**src/rtl/qarctan_pkg.sv**
```systemverilog
// ============================================================================
// Module      : qarctan_pkg
// Description : Shared types, quadrant constants and the round-toward-zero
//               shift for the sequential quantized arctan stage.
// Revision    : 1.0 - initial release
// ============================================================================
`default_nettype none

package qarctan_pkg;

  typedef enum logic [1:0] {
    ST_IDLE   = 2'd0,
    ST_DIVIDE = 2'd1,
    ST_SCALE  = 2'd2,
    ST_OUT    = 2'd3
  } state_t;

  typedef logic signed [63:0] wide_t;

  typedef struct packed {
    wide_t quad1;
    wide_t quad3;
    wide_t pi_q;
  } quad_t;

  // pi * 2^32, truncated; valid for frac <= 32.
  localparam logic [63:0] c_PI_FX32 = 64'd13493037704;

  function automatic quad_t quad_consts(input int unsigned frac);
    quad_t c;
    c.pi_q  = wide_t'(c_PI_FX32 >> (32 - frac));
    c.quad1 = wide_t'(c_PI_FX32 >> (34 - frac));
    c.quad3 = wide_t'((c_PI_FX32 * 64'd3) >> (34 - frac));
    return c;
  endfunction

  function automatic wide_t trunc0_shr(input wide_t x, input int unsigned sh);
    wide_t mag;
    mag = x[63] ? -x : x;
    mag = mag >> sh;
    return x[63] ? -mag : mag;
  endfunction

endpackage

`default_nettype wire

```
**src/rtl/qarctan_seq_if.sv**
```systemverilog
// ============================================================================
// Module      : qarctan_seq_if
// Description : FIFO-side bundle of the arctan stage (I/R pop, angle push).
// Revision    : 1.0 - initial release
// ============================================================================
`default_nettype none

interface qarctan_seq_if #(
  parameter int DATA_WIDTH = 32
);
  logic [DATA_WIDTH-1:0] I_dout;
  logic                  I_empty;
  logic                  I_rd_en;
  logic [DATA_WIDTH-1:0] R_dout;
  logic                  R_empty;
  logic                  R_rd_en;
  logic [DATA_WIDTH-1:0] out_din;
  logic                  out_full;
  logic                  out_wr_en;

  // master: the arctan block, which owns every FIFO strobe.
  modport master (
    input  I_dout, I_empty, R_dout, R_empty, out_full,
    output I_rd_en, R_rd_en, out_din, out_wr_en
  );

  modport slave (
    output I_dout, I_empty, R_dout, R_empty, out_full,
    input  I_rd_en, R_rd_en, out_din, out_wr_en
  );
endinterface

`default_nettype wire

```
**src/rtl/seq_udiv.sv**
```systemverilog
// ============================================================================
// Module      : seq_udiv
// Description : Unsigned restoring divider, one quotient bit per cycle, MSB
//               first. Requires num_i < (den_i << Q_BITS) and Q_BITS >= 2.
// Revision    : 1.0 - initial release
// ============================================================================
`default_nettype none

module seq_udiv #(
  parameter int NUM_W  = 43,
  parameter int DEN_W  = 34,
  parameter int Q_BITS = 11
) (
  input  logic              clock,
  input  logic              reset,
  input  logic              start_i,
  input  logic [NUM_W-1:0]  num_i,
  input  logic [DEN_W-1:0]  den_i,
  output logic              busy_o,
  output logic              done_o,
  output logic [Q_BITS-1:0] quot_o
);
  localparam int c_CNT_W = $clog2(Q_BITS + 1);

  logic [DEN_W-1:0]   rem_q,  rem_d;
  logic [Q_BITS-1:0]  sr_q,   sr_d;
  logic [Q_BITS-1:0]  quot_q, quot_d;
  logic [DEN_W-1:0]   den_q,  den_d;
  logic [c_CNT_W-1:0] cnt_q,  cnt_d;
  logic               busy_q, busy_d;

  logic [DEN_W:0]     shifted;
  logic [DEN_W:0]     diff;
  logic               fits;

  always_comb begin
    shifted = {rem_q, sr_q[Q_BITS-1]};
    diff    = shifted - {1'b0, den_q};
    // rem stays below den, so a borrow shows up as the top bit of diff.
    fits    = ~diff[DEN_W];

    rem_d  = rem_q;
    sr_d   = sr_q;
    quot_d = quot_q;
    den_d  = den_q;
    cnt_d  = cnt_q;
    busy_d = busy_q;

    if (start_i) begin
      // The bits above the quotient range are already smaller than den.
      rem_d  = DEN_W'(num_i[NUM_W-1:Q_BITS]);
      sr_d   = num_i[Q_BITS-1:0];
      quot_d = '0;
      den_d  = den_i;
      cnt_d  = c_CNT_W'(Q_BITS);
      busy_d = 1'b1;
    end else if (busy_q) begin
      rem_d  = fits ? diff[DEN_W-1:0] : shifted[DEN_W-1:0];
      sr_d   = {sr_q[Q_BITS-2:0], 1'b0};
      quot_d = {quot_q[Q_BITS-2:0], fits};
      cnt_d  = cnt_q - c_CNT_W'(1);
      busy_d = (cnt_q != c_CNT_W'(1));
    end
  end

  always_ff @(posedge clock or negedge reset) begin
    if (!reset) begin
      rem_q  <= '0;
      sr_q   <= '0;
      quot_q <= '0;
      den_q  <= '0;
      cnt_q  <= '0;
      busy_q <= 1'b0;
    end else begin
      rem_q  <= rem_d;
      sr_q   <= sr_d;
      quot_q <= quot_d;
      den_q  <= den_d;
      cnt_q  <= cnt_d;
      busy_q <= busy_d;
    end
  end

  assign busy_o = busy_q;
  assign done_o = busy_q && (cnt_q == c_CNT_W'(1));
  assign quot_o = quot_q;

endmodule

`default_nettype wire

```
**src/rtl/qarctan_seq.sv**
```systemverilog
// ============================================================================
// Module      : qarctan_seq
// Description : Multi-cycle quantized atan2(I,R) between the demod products
//               and the deemphasis filters. Define QARCTAN_DEMOD_EN to output
//               the wrapped phase difference instead of the raw angle.
// Revision    : 1.0 - initial release
// ============================================================================
`default_nettype none

module qarctan_seq
  import qarctan_pkg::*;
#(
  parameter int DATA_WIDTH = 32,
  parameter int FRAC_BITS  = 10
) (
  input  logic          clock,
  input  logic          reset,
  qarctan_seq_if.master fifo
);
  localparam int    c_W      = DATA_WIDTH + 2;
  localparam int    c_MAG_W  = c_W - 1;
  localparam int    c_Q_BITS = FRAC_BITS + 1;
  localparam int    c_NUM_W  = c_MAG_W + FRAC_BITS;
  localparam quad_t c_QUAD   = quad_consts(FRAC_BITS);

  state_t state_q, state_d;
  logic   neg_num_q, neg_num_d;
  logic   quad3_q, quad3_d;
  logic   neg_i_q, neg_i_d;
  logic [DATA_WIDTH-1:0] angle_q, angle_d;
  logic [DATA_WIDTH-1:0] result;

  logic [c_W-1:0]      i_ext, r_ext, abs_i, num, den;
  logic [c_MAG_W-1:0]  num_mag;
  logic [c_NUM_W-1:0]  dividend;
  logic [c_Q_BITS-1:0] quot;
  logic                div_busy, div_done;
  logic                pop, push;

  function automatic logic [DATA_WIDTH-1:0] scale_angle(
    input logic [c_Q_BITS-1:0] q,
    input logic                neg_num,
    input logic                quad3,
    input logic                neg_i
  );
    wide_t r, t, base, ang, q1;
    q1   = c_QUAD.quad1;
    r    = neg_num ? -wide_t'(q) : wide_t'(q);
    t    = trunc0_shr(q1 * r, FRAC_BITS);
    base = quad3 ? c_QUAD.quad3 : q1;
    ang  = base - t;
    return DATA_WIDTH'(neg_i ? -ang : ang);
  endfunction

  always_comb begin
    i_ext    = {{2{fifo.I_dout[DATA_WIDTH-1]}}, fifo.I_dout};
    r_ext    = {{2{fifo.R_dout[DATA_WIDTH-1]}}, fifo.R_dout};
    // The +1 keeps the denominator non-zero even for I=R=0.
    abs_i    = (i_ext[c_W-1] ? -i_ext : i_ext) + c_W'(1);
    if (!r_ext[c_W-1]) begin
      num = r_ext - abs_i;
      den = r_ext + abs_i;
    end else begin
      num = r_ext + abs_i;
      den = abs_i - r_ext;
    end
    num_mag  = num[c_W-1] ? c_MAG_W'(-num) : num[c_MAG_W-1:0];
    dividend = {num_mag, {FRAC_BITS{1'b0}}};
  end

  always_comb begin
    state_d   = state_q;
    pop       = 1'b0;
    push      = 1'b0;
    neg_num_d = neg_num_q;
    quad3_d   = quad3_q;
    neg_i_d   = neg_i_q;
    angle_d   = angle_q;
    case (state_q)
      ST_IDLE: begin
        // Gated on reset so a non-empty FIFO is never popped while in reset.
        if (reset && !fifo.I_empty && !fifo.R_empty && !div_busy) begin
          pop       = 1'b1;
          neg_num_d = num[c_W-1];
          quad3_d   = r_ext[c_W-1];
          neg_i_d   = i_ext[c_W-1];
          state_d   = ST_DIVIDE;
        end
      end
      ST_DIVIDE: begin
        if (div_done) state_d = ST_SCALE;
      end
      ST_SCALE: begin
        angle_d = scale_angle(quot, neg_num_q, quad3_q, neg_i_q);
        state_d = ST_OUT;
      end
      ST_OUT: begin
        if (!fifo.out_full) begin
          push    = 1'b1;
          state_d = ST_IDLE;
        end
      end
      default: state_d = ST_IDLE;
    endcase
  end

  always_ff @(posedge clock or negedge reset) begin
    if (!reset) begin
      state_q   <= ST_IDLE;
      neg_num_q <= 1'b0;
      quad3_q   <= 1'b0;
      neg_i_q   <= 1'b0;
      angle_q   <= '0;
    end else begin
      state_q   <= state_d;
      neg_num_q <= neg_num_d;
      quad3_q   <= quad3_d;
      neg_i_q   <= neg_i_d;
      angle_q   <= angle_d;
    end
  end

`ifdef QARCTAN_DEMOD_EN
  logic [DATA_WIDTH-1:0] prev_q, prev_d;
  logic [DATA_WIDTH-1:0] diff_q, diff_d;

  function automatic logic [DATA_WIDTH-1:0] wrap_diff(
    input logic signed [DATA_WIDTH-1:0] cur,
    input logic signed [DATA_WIDTH-1:0] prev
  );
    wide_t d, pi;
    pi = c_QUAD.pi_q;
    d  = wide_t'(cur) - wide_t'(prev);
    if (d > pi)       d = d - (pi <<< 1);
    else if (d <= -pi) d = d + (pi <<< 1);
    return DATA_WIDTH'(d);
  endfunction

  always_comb begin
    prev_d = prev_q;
    diff_d = diff_q;
    if (state_q == ST_SCALE) diff_d = wrap_diff(angle_d, prev_q);
    if (push)                prev_d = angle_q;
  end

  always_ff @(posedge clock or negedge reset) begin
    if (!reset) begin
      prev_q <= '0;
      diff_q <= '0;
    end else begin
      prev_q <= prev_d;
      diff_q <= diff_d;
    end
  end

  assign result = diff_q;
`else
  assign result = angle_q;
`endif

  seq_udiv #(
    .NUM_W  (c_NUM_W),
    .DEN_W  (c_W),
    .Q_BITS (c_Q_BITS)
  ) u_div (
    .clock   (clock),
    .reset   (reset),
    .start_i (pop),
    .num_i   (dividend),
    .den_i   (den),
    .busy_o  (div_busy),
    .done_o  (div_done),
    .quot_o  (quot)
  );

  assign fifo.I_rd_en   = pop;
  assign fifo.R_rd_en   = pop;
  assign fifo.out_wr_en = push;
  assign fifo.out_din   = (state_q == ST_OUT) ? result : '0;

endmodule

`default_nettype wire

```
**src/flat_wrapper.sv**
```systemverilog
// flat-port wrapper written by rule: the top's interface ports become plain ports
module qarctan_seq_flat import qarctan_pkg::*;
#(
  parameter int DATA_WIDTH = 32,
  parameter int FRAC_BITS  = 10
)
  (clock, reset, fifo_I_dout, fifo_I_empty, fifo_R_dout, fifo_R_empty, fifo_out_full, fifo_I_rd_en, fifo_R_rd_en, fifo_out_din, fifo_out_wr_en);
  qarctan_seq_if #(.DATA_WIDTH(DATA_WIDTH)) fifo_i ();
  input  logic clock;
  input  logic reset;
  input wire logic [$bits(fifo_i.I_dout)-1:0] fifo_I_dout;
  input wire logic [$bits(fifo_i.I_empty)-1:0] fifo_I_empty;
  input wire logic [$bits(fifo_i.R_dout)-1:0] fifo_R_dout;
  input wire logic [$bits(fifo_i.R_empty)-1:0] fifo_R_empty;
  input wire logic [$bits(fifo_i.out_full)-1:0] fifo_out_full;
  output wire logic [$bits(fifo_i.I_rd_en)-1:0] fifo_I_rd_en;
  output wire logic [$bits(fifo_i.R_rd_en)-1:0] fifo_R_rd_en;
  output wire logic [$bits(fifo_i.out_din)-1:0] fifo_out_din;
  output wire logic [$bits(fifo_i.out_wr_en)-1:0] fifo_out_wr_en;
  assign fifo_i.I_dout = fifo_I_dout;
  assign fifo_i.I_empty = fifo_I_empty;
  assign fifo_i.R_dout = fifo_R_dout;
  assign fifo_i.R_empty = fifo_R_empty;
  assign fifo_i.out_full = fifo_out_full;
  assign fifo_I_rd_en = fifo_i.I_rd_en;
  assign fifo_R_rd_en = fifo_i.R_rd_en;
  assign fifo_out_din = fifo_i.out_din;
  assign fifo_out_wr_en = fifo_i.out_wr_en;
  qarctan_seq #(.DATA_WIDTH(DATA_WIDTH), .FRAC_BITS(FRAC_BITS)) u_core (.clock(clock), .reset(reset), .fifo(fifo_i));
endmodule
```
**config.mk**
```make
export PLATFORM = asap7
export DESIGN_NAME = qarctan_seq_flat
export DESIGN_NICKNAME = d
export VERILOG_FILES = /design/src/rtl/qarctan_pkg.sv /design/src/rtl/qarctan_seq_if.sv /design/src/rtl/seq_udiv.sv /design/src/rtl/qarctan_seq.sv /design/src/flat_wrapper.sv
export SDC_FILE = /design/constraint.sdc
export NUM_CORES = 1
export LEC_CHECK = 0
export ABC_AREA = 1
export BUFFER_PORTS_ARGS = -buffer_cell BUFx3_ASAP7_75t_R
export CAP_MARGIN = 20
export CORE_MARGIN = 2
export CORE_UTILIZATION = 45
export CORNER = TC
export DETAILED_ROUTE_END_ITERATION = 12
export HOLD_SLACK_MARGIN = 8.0
export PLACE_DENSITY = 0.67
export SLEW_MARGIN = 5
export SYNTH_ARGS = -nofsm -noshare
export SYNTH_HDL_FRONTEND = slang
export SYNTH_SLANG_ARGS = --single-unit
```
**constraint.sdc**
```tcl
# times in ps, capacitances in fF
create_clock -name clock -period 980 [get_ports clock]
set_input_delay 49 -clock clock [delete_from_list [all_inputs] [get_ports clock]]
set_output_delay 49 -clock clock [all_outputs]
set_load 0.5 [all_outputs]
```
---- Word level (Yosys, flattened, before mapping) ----
Index checks and enable logic that the tools add are counted.
storage, ports and cells
  input port bits ......................... 69
  bits in registers ....................... 132
  output and inout port bits .............. 35
  logic and storage cells ................. 74
cells by class
  reductions and logical operators ........ 11
  add/subtract/negate cells ............... 13
  bitwise gates (word level) .............. 1
  equal/unequal tests ..................... 8
  multipliers ............................. 1
  mux-type cells .......................... 29
operator list
  cell                                                                    number
  34-bit 2-to-1 mux                                                       6
  32-bit 2-to-1 mux                                                       3
  34-bit subtractor                                                       2
  9-bit by 64-bit multiplier with 62-bit output (first input constant)    1
  64-bit 2-to-1 mux                                                       1
  11-bit negation with 64-bit output                                      1
  32-bit negation                                                         2
  11-bit 2-to-1 mux                                                       4
  42-bit 2-to-1 mux                                                       1
  42-bit negation                                                         1
  35-bit by 34-bit subtractor with 35-bit output                          1
  34-bit by 1-bit adder with 34-bit output (second input constant)        1
  34-bit adder                                                            1
  34-bit negation                                                         1
  33-bit 2-to-1 mux                                                       1
  33-bit negation                                                         1
  32-bit subtractor                                                       1
  12-bit 2-to-1 mux                                                       1
  4-bit 2-to-1 mux                                                        2
  2-bit case mux with 4 select lines                                      1
  1-bit 2-to-1 mux                                                        6
  2-bit 2-to-1 mux                                                        3
  2-bit equality test (second input constant)                             2
  4-bit by 1-bit equality test with 1-bit output (second input constant)  1
  other kinds (12)                                                        18

---- Depth between registers and ports, before layout ----
Gate-level depths: netlist of run 1.
  word-level depth ........................ 10
  depth in mapped cells ................... 36
  gate-level depth less buffers ........... 34

---- Modules after synthesis ----
A second synthesis of run 1 with hierarchy kept.
unflattened totals
  cell total of the unflattened synthesis .. 2929
  area, all modules ....................... 318.106 sq um
by module, submodules not included
  module       times used  cells an instance  area each (sq um)  sequential area each (sq um)
  qarctan_seq  1           2055               204.528            6.823
  seq_udiv     1           874                113.578            36.013

---- Least setup slack after synthesis of run 1 ----
Ideal clock, no wire load.
  path kind ............................... register to register
  from .................................... register u_core.u_div.quot_q[0] (netlist: u_core.u_div.quot_o[0])
  to ...................................... register u_core.angle_q[10]
  period minus slack after synthesis ...... 955.8 ps
  path buffers ............................ 3
  arrival time ............................ 927.9 ps
  required time ........................... 952.1 ps
  cell stages (with the launch flop) ...... 33
  setup time .............................. 27.9 ps
  setup slack ............................. 24.2 ps
  cells stage by stage .................... DFFASRHQNx1 > BUFx3 > AND2x2 > NAND2x1 > NOR2x1 > AO21x1 > AND2x2 > INVx1 > BUFx2 > BUFx2 > FAx1 > XOR2x2 > INVx1 > NOR2x1 > INVx1 > AND2x2 > XNOR2x2 > XOR2x2 > INVx1 > NOR2x1 > NOR2x1 > FAx1 > AND2x2 > NOR2x1 > NAND2x1 > NAND2x1 > AND2x2 > FAx1 > INVx1 > AOI21x1 > AOI21x1 > XOR2x2 > OAI21x1
between the ends
  longest elaborated chain between the ends .. 10
ends and longest elaborated chain
  item                                               RTL line            source
  start, declared                                    seq_udiv.sv:27      logic [Q_BITS-1:0] quot_q, quot_d;
  start signal, assigned                             seq_udiv.sv:77      quot_q <= quot_d;
  11-bit negation with 64-bit output                 qarctan_seq.sv:48   r = neg_num ? -wide_t'(q) : wide_t'(q);
  64-bit 2-to-1 mux (*)                              qarctan_seq.sv:48
  9-bit by 64-bit multiplier with 62-bit output (*)  qarctan_seq.sv:49   t = trunc0_shr(q1 * r, FRAC_BITS);
  42-bit negation                                    qarctan_pkg.sv:39   mag = x[63] ? -x : x;
  42-bit 2-to-1 mux                                  qarctan_pkg.sv:39
  32-bit negation                                    qarctan_pkg.sv:41   return x[63] ? -mag : mag;
  32-bit 2-to-1 mux (*)                              qarctan_pkg.sv:41
  32-bit subtractor (*)                              qarctan_seq.sv:51   ang = base - t;
  32-bit negation                                    qarctan_seq.sv:52   return DATA_WIDTH'(neg_i ? -ang : ang);
  32-bit 2-to-1 mux (*)                              qarctan_seq.sv:52
  end signal, assigned                               qarctan_seq.sv:119  angle_q <= angle_d;
  end, declared                                      qarctan_seq.sv:30   logic [DATA_WIDTH-1:0] angle_q, angle_d;
Every way passes the cells marked *; elsewhere a longest branch is shown, timed or not.
A chain may end at the register's enable or synchronous reset.

---- Final worst setup path of run 1 ----
Ends and elaborated chain as after synthesis.

==> metrics, run 1 <==
total cell area at the placement stage 334.4 µm²; result of the run finished clean; Setup crit start kind flip-flop; largest net degree at the start of global routing 63; fraction of final layout cells sized beyond drive strength 1 a little over a fifth; Critical Path Slowest Stage Cell DFFASRHQNx1_ASAP7_75t_R; Main synth FF type DFFASRHQNx1_ASAP7_75t_R; clock transition time at the flip-flop clock pins of the worst setup and hold paths 23 ps; crit path to u_core.angle_q[10]$_DFFE_PN0P_; routability-driven placement congestion ratio between 0.5 and 0.6; required time of the critical path between 1000 and 1500 ps; Clock Skews between 6 and 7 ps; total number of nets in the final design 3192; CTS Buffer Depth 2; number of vias per cell after detailed routing approximately 7; worst hold-check path type in2async; CP Launch Point u_core.u_div.quot_o[0]$_DFFE_PN0P_; highest achievable clock rate approximately 1100 MHz; share of synthesized cell area in full adder, half adder and majority cells approximately 1.4%; element type at the critical path end flip-flop; total detailed-routing wirelength ~6800 µm; Std-Cell Rows 97; clock root buffer master BUFx8_ASAP7_75t_R; wire length on M3 around 3500 µm; number of distinct library cells after synthesis 46; area share of the largest cell type after synthesis between 10% and 20%; reg-to-reg critical path startpoint u_core.u_div.quot_o[0]$_DFFE_PN0P_; area of the die 937.3 µm²; Post-DRT Antenna Nets 0; wire length of the first global-routing pass 11000 µm; number of iterations in the first detailed-routing pass 4; worst path bufs/invs 3; dpl ws ~10 ps; number of logic stages on the critical path including buffering 31; die height 30.62 µm; final cell area excluding filler cells roughly 340 µm²; Filler cells 3749; largest fanout on the critical path 8; insertion delay of the later-clocked pin in the worst-skew pair 61 ps; core box area a little under 700 µm²; Layout Area Growth over Synthesis 6.545%; total global-route track usage approximately 8.7%; antenna diode instance count 0; critical setup path kind reg2reg; TritonCTS sink count between 100 and 150; floorplan die width approximately 30 µm; area occupied by multi-input gates between 200 and 300 µm²; number of clock buffers inserted by TritonCTS 9; post-synthesis register bit count between 100 and 150; Final min period around 940 ps; via count of the routed design 24140; residual DRC count 0; top routing layer used M5; starting density of the core between 40% and 50%; DR WL M4 roughly 530 µm; number of cells traversed by the worst register-to-register path 31; Worst path most repeated cell NOR2x1_ASAP7_75t_R; Synthesis Warnings 1; number of global-route vias before repair 22100; Data arrival, critical path between 900 and 1000 ps; complex-gate fraction of the synthesized area between 30% and 40%; total count of max-transition violations in the final report 0; Final Cycle Share 96.27%; final hold violation count 0; area share of xor/xnor cells in the synthesized design ~11%; IO buf count between 100 and 150; end of the worst register-to-register path u_core.angle_q[10]$_DFFE_PN0P_; setup slack, reg-to-reg 37 ps; least setup slack across all paths after layout roughly 37 ps; WL per Instance slightly above 2 µm; synthesized-area fraction occupied by and/or/nand/nor cells 34.98%; main area contributors after synthesis DFFASRHQNx1_ASAP7_75t_R (12%), AOI21x1_ASAP7_75t_R (11%), OAI21x1_ASAP7_75t_R (9.8%); iteration-0 DRC count of the detailed router approximately 420; number of levels the H-tree was split into 3; number of max-cap violations 0; post-detailed-placement half-perimeter wirelength approximately 5900 µm; Register Area approximately 39 µm²; Least-Margin Pin Slew about 240 ps; final setup vio count 0; Syn Std Cell Area between 300 and 400 µm²; average instance area after synthesis around 0.11 µm²; number of I/O pins ~100; Yosys top cell by area DFFASRHQNx1_ASAP7_75t_R; final total negative setup slack 0 ps; grt total ovfl 0; normalized max-slew margin around 25%; cell count after synthesis between 2000 and 3000; sum of routed wire segments on M2 about 2800 µm; CTS tree built; largest family of logic cells by synthesized area simple AND/OR/NAND/NOR gates; portion of the post-synthesis area used by sequential elements approximately an eighth; largest delay contributor family on the critical path simple AND/OR/NAND/NOR gates; CP max stage delay between 70 and 80 ps; share of async-settable or async-resettable flops after synthesis 100.0%
## through the flow
stage	hold WS (ps)	util (%)	cells
after global placement	56.94	48.16	3323
after floorplan	27.84	-	3042
final	20.58	48.91	3353
after global routing	20.82	48.91	3353
after CTS	10.68	48.63	3339
after detailed placement	57.57	48.16	3323
## synthesized netlist by cell type (all sizes together), types with 25 or more instances
| cell | instances |
|---|---|
| NOR3 | 35 |
| INV | 476 |
| XNOR2 | 70 |
| AND2 | 111 |
| OAI21 | 269 |
| NOR2 | 359 |
| AOI21 | 291 |
| BUF | 85 |
| DFFASRHQN | 102 |
| AO21 | 208 |
| AND3 | 94 |
| XOR2 | 154 |
| NAND2 | 375 |
| NAND3 | 89 |
| OA21 | 68 |
| OR3 | 25 |
## logic make-up (layout without fill, tap and decap cells)
group / count (synthesis) / after routing
other cells: 1 / 102
fa+ha+maj: 25 / 25
xor+xnor: 224 / 224
simple gates: 1123 / 1123
buf+inv: 561 / 629
flops: 102 / 102
compound gates: 905 / 905
## layout make-up
class	instances	area share, %
tie cells	102	1.314
multi-input cells	2277	74.28
inverters	476	6.251
clock inverters	7	0.4894
repair buffers	137	3.731
well taps	243	2.086
flip-flops and latches	102	11.38
clock buffers	9	0.4636
## timing repair
item | 4_1_cts | 5_1_grt
hold buffers | 0 | 1
setup buffers | 0 | 11
resized for setup | 0 | 6
setup endpoints to repair | 0 | 3
endpoints found under the hold margin | 0 | 5
## metal layers
layer | global-route usage, % | up-vias
M7 | 0 | -
M4 | 1.489 | 49
M1 | - | 9747
M3 | 18.45 | 1017
M5 | 1.018 | 0
M2 | 20.90 | 13330
M6 | 0 | 0
## state kept, by name, summed over array words and instances, names as in the netlist
signal / cells
u_core.u_div.rem_q: 34
u_core.u_div.den_q: 33
u_core.angle_q: 13
u_core.u_div.quot_o: 11
u_core.u_div.cnt_q: 4
u_core.state_q: 2
u_core.neg_i_q: 1
u_core.neg_num_q: 1
u_core.quad3_q: 1
u_core.u_div.busy_o: 1
u_core.u_div.sr_q: 1
## layout by cell type, fill, tap and decap left out, types with 5 or more instances in the layout
| cell | count |
|---|---|
| AND4x1_ASAP7_75t_R | 9 |
| MAJx2_ASAP7_75t_R | 7 |
| OAI21x1_ASAP7_75t_R | 269 |
| AOI22x1_ASAP7_75t_R | 7 |
| AO22x1_ASAP7_75t_R | 21 |
| INVx1_ASAP7_75t_R | 453 |
| NOR3x1_ASAP7_75t_R | 34 |
| OR4x1_ASAP7_75t_R | 10 |
| OR2x2_ASAP7_75t_R | 10 |
| FAx1_ASAP7_75t_R | 18 |
| NOR2x2_ASAP7_75t_R | 22 |
| AO221x1_ASAP7_75t_R | 12 |
| OA211x2_ASAP7_75t_R | 6 |
| OAI22x1_ASAP7_75t_R | 11 |
| TIEHIx1_ASAP7_75t_R | 102 |
| AOI21x1_ASAP7_75t_R | 291 |
| NAND2x2_ASAP7_75t_R | 37 |
| DFFASRHQNx1_ASAP7_75t_R | 102 |
| AO32x1_ASAP7_75t_R | 5 |
| BUFx3_ASAP7_75t_R | 132 |
| OA21x2_ASAP7_75t_R | 68 |
| BUFx8_ASAP7_75t_R | 9 |
| NAND3x1_ASAP7_75t_R | 87 |
| AND2x2_ASAP7_75t_R | 110 |
| AND3x1_ASAP7_75t_R | 94 |
| XNOR2x2_ASAP7_75t_R | 68 |
| NAND2x1_ASAP7_75t_R | 338 |
| NOR2x1_ASAP7_75t_R | 337 |
| INVx2_ASAP7_75t_R | 19 |
| AO21x1_ASAP7_75t_R | 207 |
| OR3x1_ASAP7_75t_R | 25 |
| XOR2x2_ASAP7_75t_R | 154 |
## how the worst min path moves through the flow
stage | depth (start not counted) | start | endpoint | slack [ps]
after floorplan | 0 | reset | u_core.angle_q[0]$_DFFE_PN0P_ | 28
after global routing | 2 | reset | u_core.state_q[0]$_DFFE_PN0P_ | 21
after global placement | 1 | u_core.u_div.den_q[26]$_DFFE_PN0P_ | u_core.u_div.den_q[26]$_DFFE_PN0P_ | 57
after detailed placement | 1 | u_core.u_div.den_q[26]$_DFFE_PN0P_ | u_core.u_div.den_q[26]$_DFFE_PN0P_ | 58
final | 2 | reset | u_core.state_q[0]$_DFFE_PN0P_ | 21
after CTS | 1 | reset | u_core.angle_q[8]$_DFFE_PN0P_ | 11
Power of run 1 is left out: the tool's default activity adds up to more than one toggle a clock period on the data nets, which glitch-free logic cannot reach.
==> run 2, diff against run 1 <==
--- a/config.mk
+++ b/config.mk
@@ -8,6 +8,7 @@
 export ABC_AREA = 1
 export BUFFER_PORTS_ARGS = -buffer_cell BUFx3_ASAP7_75t_R
 export CAP_MARGIN = 20
+export CORE_ASPECT_RATIO = 1.4
 export CORE_MARGIN = 2
 export CORE_UTILIZATION = 45
 export CORNER = TC
==> run 2 against run 1 <==
  * First-iteration DRC count down 33%
  * Register-to-register slack better by 5 ps
  * Maximum frequency up 0.54%
  * Critical endpoint unchanged
  * Largest cell class unchanged
==> metrics, run 2 (synthesis gave the netlist of run 1 again) <==
commonest cells after routing, fill and taps aside INVx1_ASAP7_75t_R (455), NAND2x1_ASAP7_75t_R (338), NOR2x1_ASAP7_75t_R (337) (was INVx1_ASAP7_75t_R (453), NAND2x1_ASAP7_75t_R (338), NOR2x1_ASAP7_75t_R (337)); result of the run finished clean (unchanged); Final min period 938.4 ps (was 943.5 ps); number of I/O pins 104 (unchanged); end of the worst register-to-register path u_core.angle_q[10]$_DFFE_PN0P_ (unchanged); normalized max-slew margin 4.828% (was 25.21%); Data arrival, critical path 977 ps (was 982 ps); via count of the routed design 23290 (was 24140); clock transition time at the flip-flop clock pins of the worst setup and hold paths 19 ps (was 23 ps); number of global-route vias before repair 21950 (was 22100); Least-Margin Pin Slew 304.6 ps (was 239.3 ps); insertion delay of the later-clocked pin in the worst-skew pair 60 ps (was 61 ps); Setup crit start kind flip-flop (unchanged); floorplan die width 26.49 µm (was 30.62 µm); Placed Cells 3319 (was 3323); Register Area 38.67 µm² (unchanged); post-detailed-placement half-perimeter wirelength 5899 µm (was 5894 µm); number of iterations in the first detailed-routing pass 4 (unchanged); area of the die 940.2 µm² (was 937.3 µm²); CP Launch Point u_core.u_div.quot_o[1]$_DFFE_PN0P_ (was u_core.u_div.quot_o[0]$_DFFE_PN0P_); total number of nets in the final design 3192 (unchanged); antenna diode instance count 0 (unchanged); fraction of final layout cells sized beyond drive strength 1 21.29% (was 21.38%); highest achievable clock rate 1066 MHz (was 1060 MHz); residual DRC count 0 (unchanged); critical setup path kind reg2reg (unchanged); IO buf count 103 (unchanged); reg-to-reg critical path startpoint u_core.u_div.quot_o[1]$_DFFE_PN0P_ (was u_core.u_div.quot_o[0]$_DFFE_PN0P_); most common cell after layout, fill and taps aside INVx1_ASAP7_75t_R (unchanged); wire length of the first global-routing pass 10720 µm (was 11000 µm); final total negative setup slack 0 ps (unchanged); Critical Path Slowest Stage Cell DFFASRHQNx1_ASAP7_75t_R (unchanged); largest net degree at the start of global routing 93 (was 63); total global-route track usage 8.577% (was 8.689%); Filler cells 4000 (was 3749); number of vias per cell after detailed routing 6.971 (was 7.201); routability-driven placement congestion ratio 0.6242 (was 0.5981); Layout Area Growth over Synthesis 5.946% (was 6.545%); CTS Buffer Depth 2 (unchanged); CP max stage delay 79 ps (was 77 ps); number of max-cap violations 0 (unchanged); number of cells traversed by the worst register-to-register path 30 (was 31); fin cells 3341 (was 3353); Biggest register u_core.u_div.rem_q (unchanged); final setup vio count 0 (unchanged); TritonCTS sink count 102 (unchanged); Std-Cell Rows 116 (was 97); Final Cycle Share 95.76% (was 96.27%); die height 35.49 µm (was 30.62 µm); unrepaired setup endpoints after global routing false; element type at the critical path end flip-flop (unchanged); flip-flop count of the largest register after layout 34 (unchanged); Clock Skews 6.076 ps (was 6.463 ps); Post-DRT Antenna Nets 0 (unchanged); registers with the highest flip-flop counts u_core.u_div.rem_q (34), u_core.u_div.den_q (33), u_core.angle_q (13) (unchanged); WL per Instance 1.998 µm (was 2.035 µm); worst hold-check path type in2async (unchanged); clock root buffer master BUFx8_ASAP7_75t_R (unchanged); grt total ovfl 0 (unchanged); CTS tree built (unchanged); final hold violation count 0 (unchanged); total count of max-transition violations in the final report 0 (unchanged); core box area 701.9 µm² (was 694.4 µm²); setup slack, reg-to-reg 42 ps (was 37 ps); number of levels the H-tree was split into 3 (unchanged); crit path to u_core.angle_q[10]$_DFFE_PN0P_ (unchanged); area occupied by multi-input gates 252.3 µm² (unchanged); largest fanout on the critical path 8 (unchanged); number of clock buffers inserted by TritonCTS 9 (unchanged); required time of the critical path 1019 ps (about the same); total detailed-routing wirelength 6676 µm (was 6824 µm); starting density of the core 45.42% (was 45.90%); iteration-0 DRC count of the detailed router 278 (was 415)
-- run 2: cell count changes in the layout (fill, tap and decap cells not counted), sizes merged --
cell	change
BUF	+1
CKINVDC	-3
INV	+1
-- run 2: stage by stage --
stage	instance area [µm²]	setup WS, ps	utilization [%]	hold WS [ps]
floorplan	323.2	24.22	-	27.84
global placement	334.7	30.94	47.69	53.26
detailed placement	334.7	20.80	47.69	53.32
CTS	337.1	23.77	48.03	24.76
global route	337.7	4.040	48.12	24.96
finish	337.7	41.58	48.12	24.68
-- run 2: layout make-up --
cell class	count	area share (%)
clock buffers	10	0.4878
clock inverters	5	0.1856
inverters	476	6.277
multi-input cells	2277	74.70
flip-flops and latches	102	11.45
well taps	232	2.003
tie cells	102	1.321
repair buffers	137	3.575
-- run 2: timing repair --
item | CTS | global route
endpoints found under the hold margin | 10 | 0
setup buffers | 0 | 5
endpoints found under the setup margin | 0 | 1
hold buffers | 2 | 0
resized for setup | 0 | 4
-- run 2: worst min-delay path by stage --
stage | cells past startpoint | startpoint | to | slack [ps]
after floorplan | 0 | reset | u_core.angle_q[0]$_DFFE_PN0P_ | 28
after global placement | 1 | reset | u_core.u_div.rem_q[2]$_DFFE_PN0P_ | 53
after detailed placement | 1 | reset | u_core.u_div.rem_q[2]$_DFFE_PN0P_ | 53
after CTS | 3 | reset | u_core.u_div.rem_q[2]$_DFFE_PN0P_ | 25
after global routing | 3 | reset | u_core.u_div.rem_q[2]$_DFFE_PN0P_ | 25
final | 3 | reset | u_core.u_div.rem_q[6]$_DFFE_PN0P_ | 25
-- run 2: worst max-delay path, delay by kind of cell, from the launching register on --
| kind | cells | cell delay (ps) |
|---|---|---|
| AO/OA/AOI/OAI | 4 | 84 |
| XOR/XNOR | 6 | 239 |
| flip-flops | 1 | 79 |
| adder cells (fa/ha/maj) | 3 | 154 |
| AND/OR/NAND/NOR | 12 | 266 |
| buffers and inverters | 5 | 93 |
-- run 2: per-layer routing --
layer / wire (µm) / global-route usage [%] / up-vias
M7: 0 / 0 / -
M6: 0 / 0 / 0
M5: 149 / 1.615 / 0
M4: 346 / 1.303 / 91
M3: 3942 / 21.38 / 726
M2: 2238 / 16.37 / 12730
M1: - / - / 9746
Power of run 2 is left out for the same reason.
==> run 3, diff against run 2 <==
--- a/config.mk
+++ b/config.mk
@@ -10,11 +10,11 @@
 export CAP_MARGIN = 20
 export CORE_ASPECT_RATIO = 1.4
 export CORE_MARGIN = 2
-export CORE_UTILIZATION = 45
+export CORE_UTILIZATION = 40
 export CORNER = TC
 export DETAILED_ROUTE_END_ITERATION = 12
 export HOLD_SLACK_MARGIN = 8.0
-export PLACE_DENSITY = 0.67
+export PLACE_DENSITY = 0.61
 export SLEW_MARGIN = 5
 export SYNTH_ARGS = -nofsm -noshare
 export SYNTH_HDL_FRONTEND = slang
==> run 3 against run 2 <==
  * Critical path type unchanged
  * Design area up 0.31%
  * Highest routed layer unchanged
  * Sequential cell count did not move
  * Critical endpoint unchanged
  * Worst setup slack got worse by 1.1 ps
==> metrics, run 3 (synthesis gave the netlist of run 1 again) <==
result of the run finished clean (unchanged); Least-Margin Pin Slew 226.5 ps (was 304.6 ps); IO buf count 103 (unchanged); CTS Buffer Depth 2 (unchanged); highest achievable clock rate 1064 MHz (was 1066 MHz); area of the die 0.001042 mm² (was 940.2 µm²); Data arrival, critical path 979 ps (was 977 ps); antenna diode instance count 0 (unchanged); Clock Skews 7.358 ps (was 6.076 ps); final total negative setup slack 0 ps (unchanged); post-detailed-placement half-perimeter wirelength 6107 µm (was 5899 µm); largest net degree at the start of global routing 77 (was 93); M2 Use GR 15.45% (was 16.37%); insertion delay of the later-clocked pin in the worst-skew pair 62 ps (was 60 ps); routability-driven placement congestion ratio 0.6080 (was 0.6242); Final Cycle Share 95.87% (was 95.76%); number of I/O pins 104 (unchanged); clock root buffer master BUFx8_ASAP7_75t_R (unchanged); CP max stage delay 71 ps (was 79 ps); starting density of the core 40.40% (was 45.42%); post-route worst hold slack 13.30 ps (was 24.68 ps); CTS tree built (unchanged); WL per Instance 2.073 µm (was 1.998 µm); Setup crit start kind flip-flop (unchanged); commonest cells after routing, fill and taps aside INVx1_ASAP7_75t_R (455), NAND2x1_ASAP7_75t_R (338), NOR2x1_ASAP7_75t_R (337) (unchanged); clock transition time at the flip-flop clock pins of the worst setup and hold paths 21 ps (was 19 ps); GR Util M3 19.92% (was 21.38%); Placed Cells 3335 (was 3319); Layout Area Growth over Synthesis 6.271% (was 5.946%); Std-Cell Rows 123 (was 116); total global-route track usage 7.996% (was 8.577%); die height 37.40 µm (was 35.49 µm); Filler cells 4333 (was 4000); Biggest register u_core.u_div.rem_q (unchanged); total count of max-transition violations in the final report 0 (unchanged); number of global-route vias before repair 21700 (was 21950); registers with the highest flip-flop counts u_core.u_div.rem_q (34), u_core.u_div.den_q (33), u_core.angle_q (13) (unchanged); final hold violation count 0 (unchanged); Final Core Density 42.93% (was 48.12%); Critical Path Slowest Stage Cell DFFASRHQNx1_ASAP7_75t_R (unchanged); unrepaired setup endpoints after global routing false (unchanged); Post-DRT Antenna Nets 0 (unchanged); Final min period 939.5 ps (was 938.4 ps); total number of nets in the final design 3194 (was 3192); element type at the critical path end flip-flop (unchanged); flip-flop count of the largest register after layout 34 (unchanged); wire length of the first global-routing pass 10890 µm (was 10720 µm); largest delay contributor family on the critical path simple AND/OR/NAND/NOR gates (unchanged); worst hold-check path type in2async (unchanged); floorplan die width 27.86 µm (was 26.49 µm); fraction of final layout cells sized beyond drive strength 1 21.37% (was 21.29%); fin cells 3358 (was 3341); number of max-cap violations 0 (unchanged); grt total ovfl 0 (unchanged); number of levels the H-tree was split into 3 (unchanged); number of iterations in the first detailed-routing pass 4 (unchanged); final setup vio count 0 (unchanged); core box area 789.1 µm² (was 701.9 µm²); worst path bufs/invs 5 (unchanged); most crowded layer after global routing M3 (unchanged); number of vias per cell after detailed routing 6.958 (was 6.971); largest fanout on the critical path 8 (unchanged); via count of the routed design 23360 (was 23290); most common cell after layout, fill and taps aside INVx1_ASAP7_75t_R (unchanged); normalized max-slew margin 29.22% (was 4.828%); iteration-0 DRC count of the detailed router 330 (was 278); M4 layer usage reported by global route 1.059% (was 1.303%); number of clock buffers inserted by TritonCTS 9 (unchanged); critical setup path kind reg2reg (unchanged); TritonCTS sink count 102 (unchanged); residual DRC count 0 (unchanged); total detailed-routing wirelength 6962 µm (was 6676 µm); required time of the critical path 1020 ps (was 1019 ps)
## run 3: cell types whose count changed in the layout (fill, tap and decap cells not counted), sizes merged
cell	change
BUF	+4
INV	-1
## run 3: final cells by class
type / instances / area [µm²] / share of cell area (%)
Timing Repair Buffer: 139 / 12.50 / 3.689
Tie cell: 102 / 4.461 / 1.317
Tap cell: 246 / 7.173 / 2.118
Sequential cell: 102 / 38.67 / 11.41
Multi-Input combinational cell: 2277 / 252.3 / 74.47
Clock buffer: 12 / 1.925 / 0.5681
Clock inverter: 4 / 0.5540 / 0.1636
Inverter: 476 / 21.20 / 6.258
## run 3: per-stage QoR
stage	cell area (µm²)	worst slack, ps
global route	338.8	3.617
floorplan	323.2	24.22
finish	338.8	40.49
global placement	335.5	25.67
detailed placement	335.5	20.06
CTS	338.1	22.36
## run 3: worst reg2reg max path: cells and delay by family, from the launching register on
family | cells | stage delay [ps]
flops | 1 | 71
fa+ha+maj | 3 | 154
simple gates | 12 | 272
xor+xnor | 6 | 240
buf+inv | 5 | 101
compound gates | 4 | 84
## run 3: per-layer routing
metal | routed length [µm] | vias to the layer above | part of all wire [%]
M6 | 0 | 0 | 0
M7 | 0 | - | 0
M5 | 146 | 0 | 2.1
M3 | 4091 | 666 | 59
M2 | 2408 | 12870 | 35
M4 | 316 | 73 | 4.5
M1 | - | 9752 | -
## run 3: path summary, 6_finish.rpt
check	start	to	slack, ps	cells after the start
min in group clock	fifo_out_full	u_core.state_q[1]$_DFFE_PN0P_	40	3
max in group asynchronous	reset	u_core.u_div.rem_q[25]$_DFFE_PN0P_	845	3
worst min register to register	u_core.u_div.den_q[26]$_DFFE_PN0P_	u_core.u_div.den_q[26]$_DFFE_PN0P_	56	1
worst max register to register	u_core.u_div.quot_o[1]$_DFFE_PN0P_	u_core.angle_q[10]$_DFFE_PN0P_	40	30
worst min-delay path	reset	u_core.u_div.den_q[0]$_DFFE_PN0P_	13	2
worst max-delay path	u_core.u_div.quot_o[1]$_DFFE_PN0P_	u_core.angle_q[10]$_DFFE_PN0P_	40	30
## run 3: repair_timing
| item | in CTS | in global routing |
|---|---|---|
| resized for setup | 0 | 4 |
| hold buffers | 1 | 0 |
| setup endpoints to repair | 0 | 1 |
| setup buffers | 0 | 6 |
| endpoints found under the hold margin | 26 | 0 |
Power of run 3 is left out for the same reason.
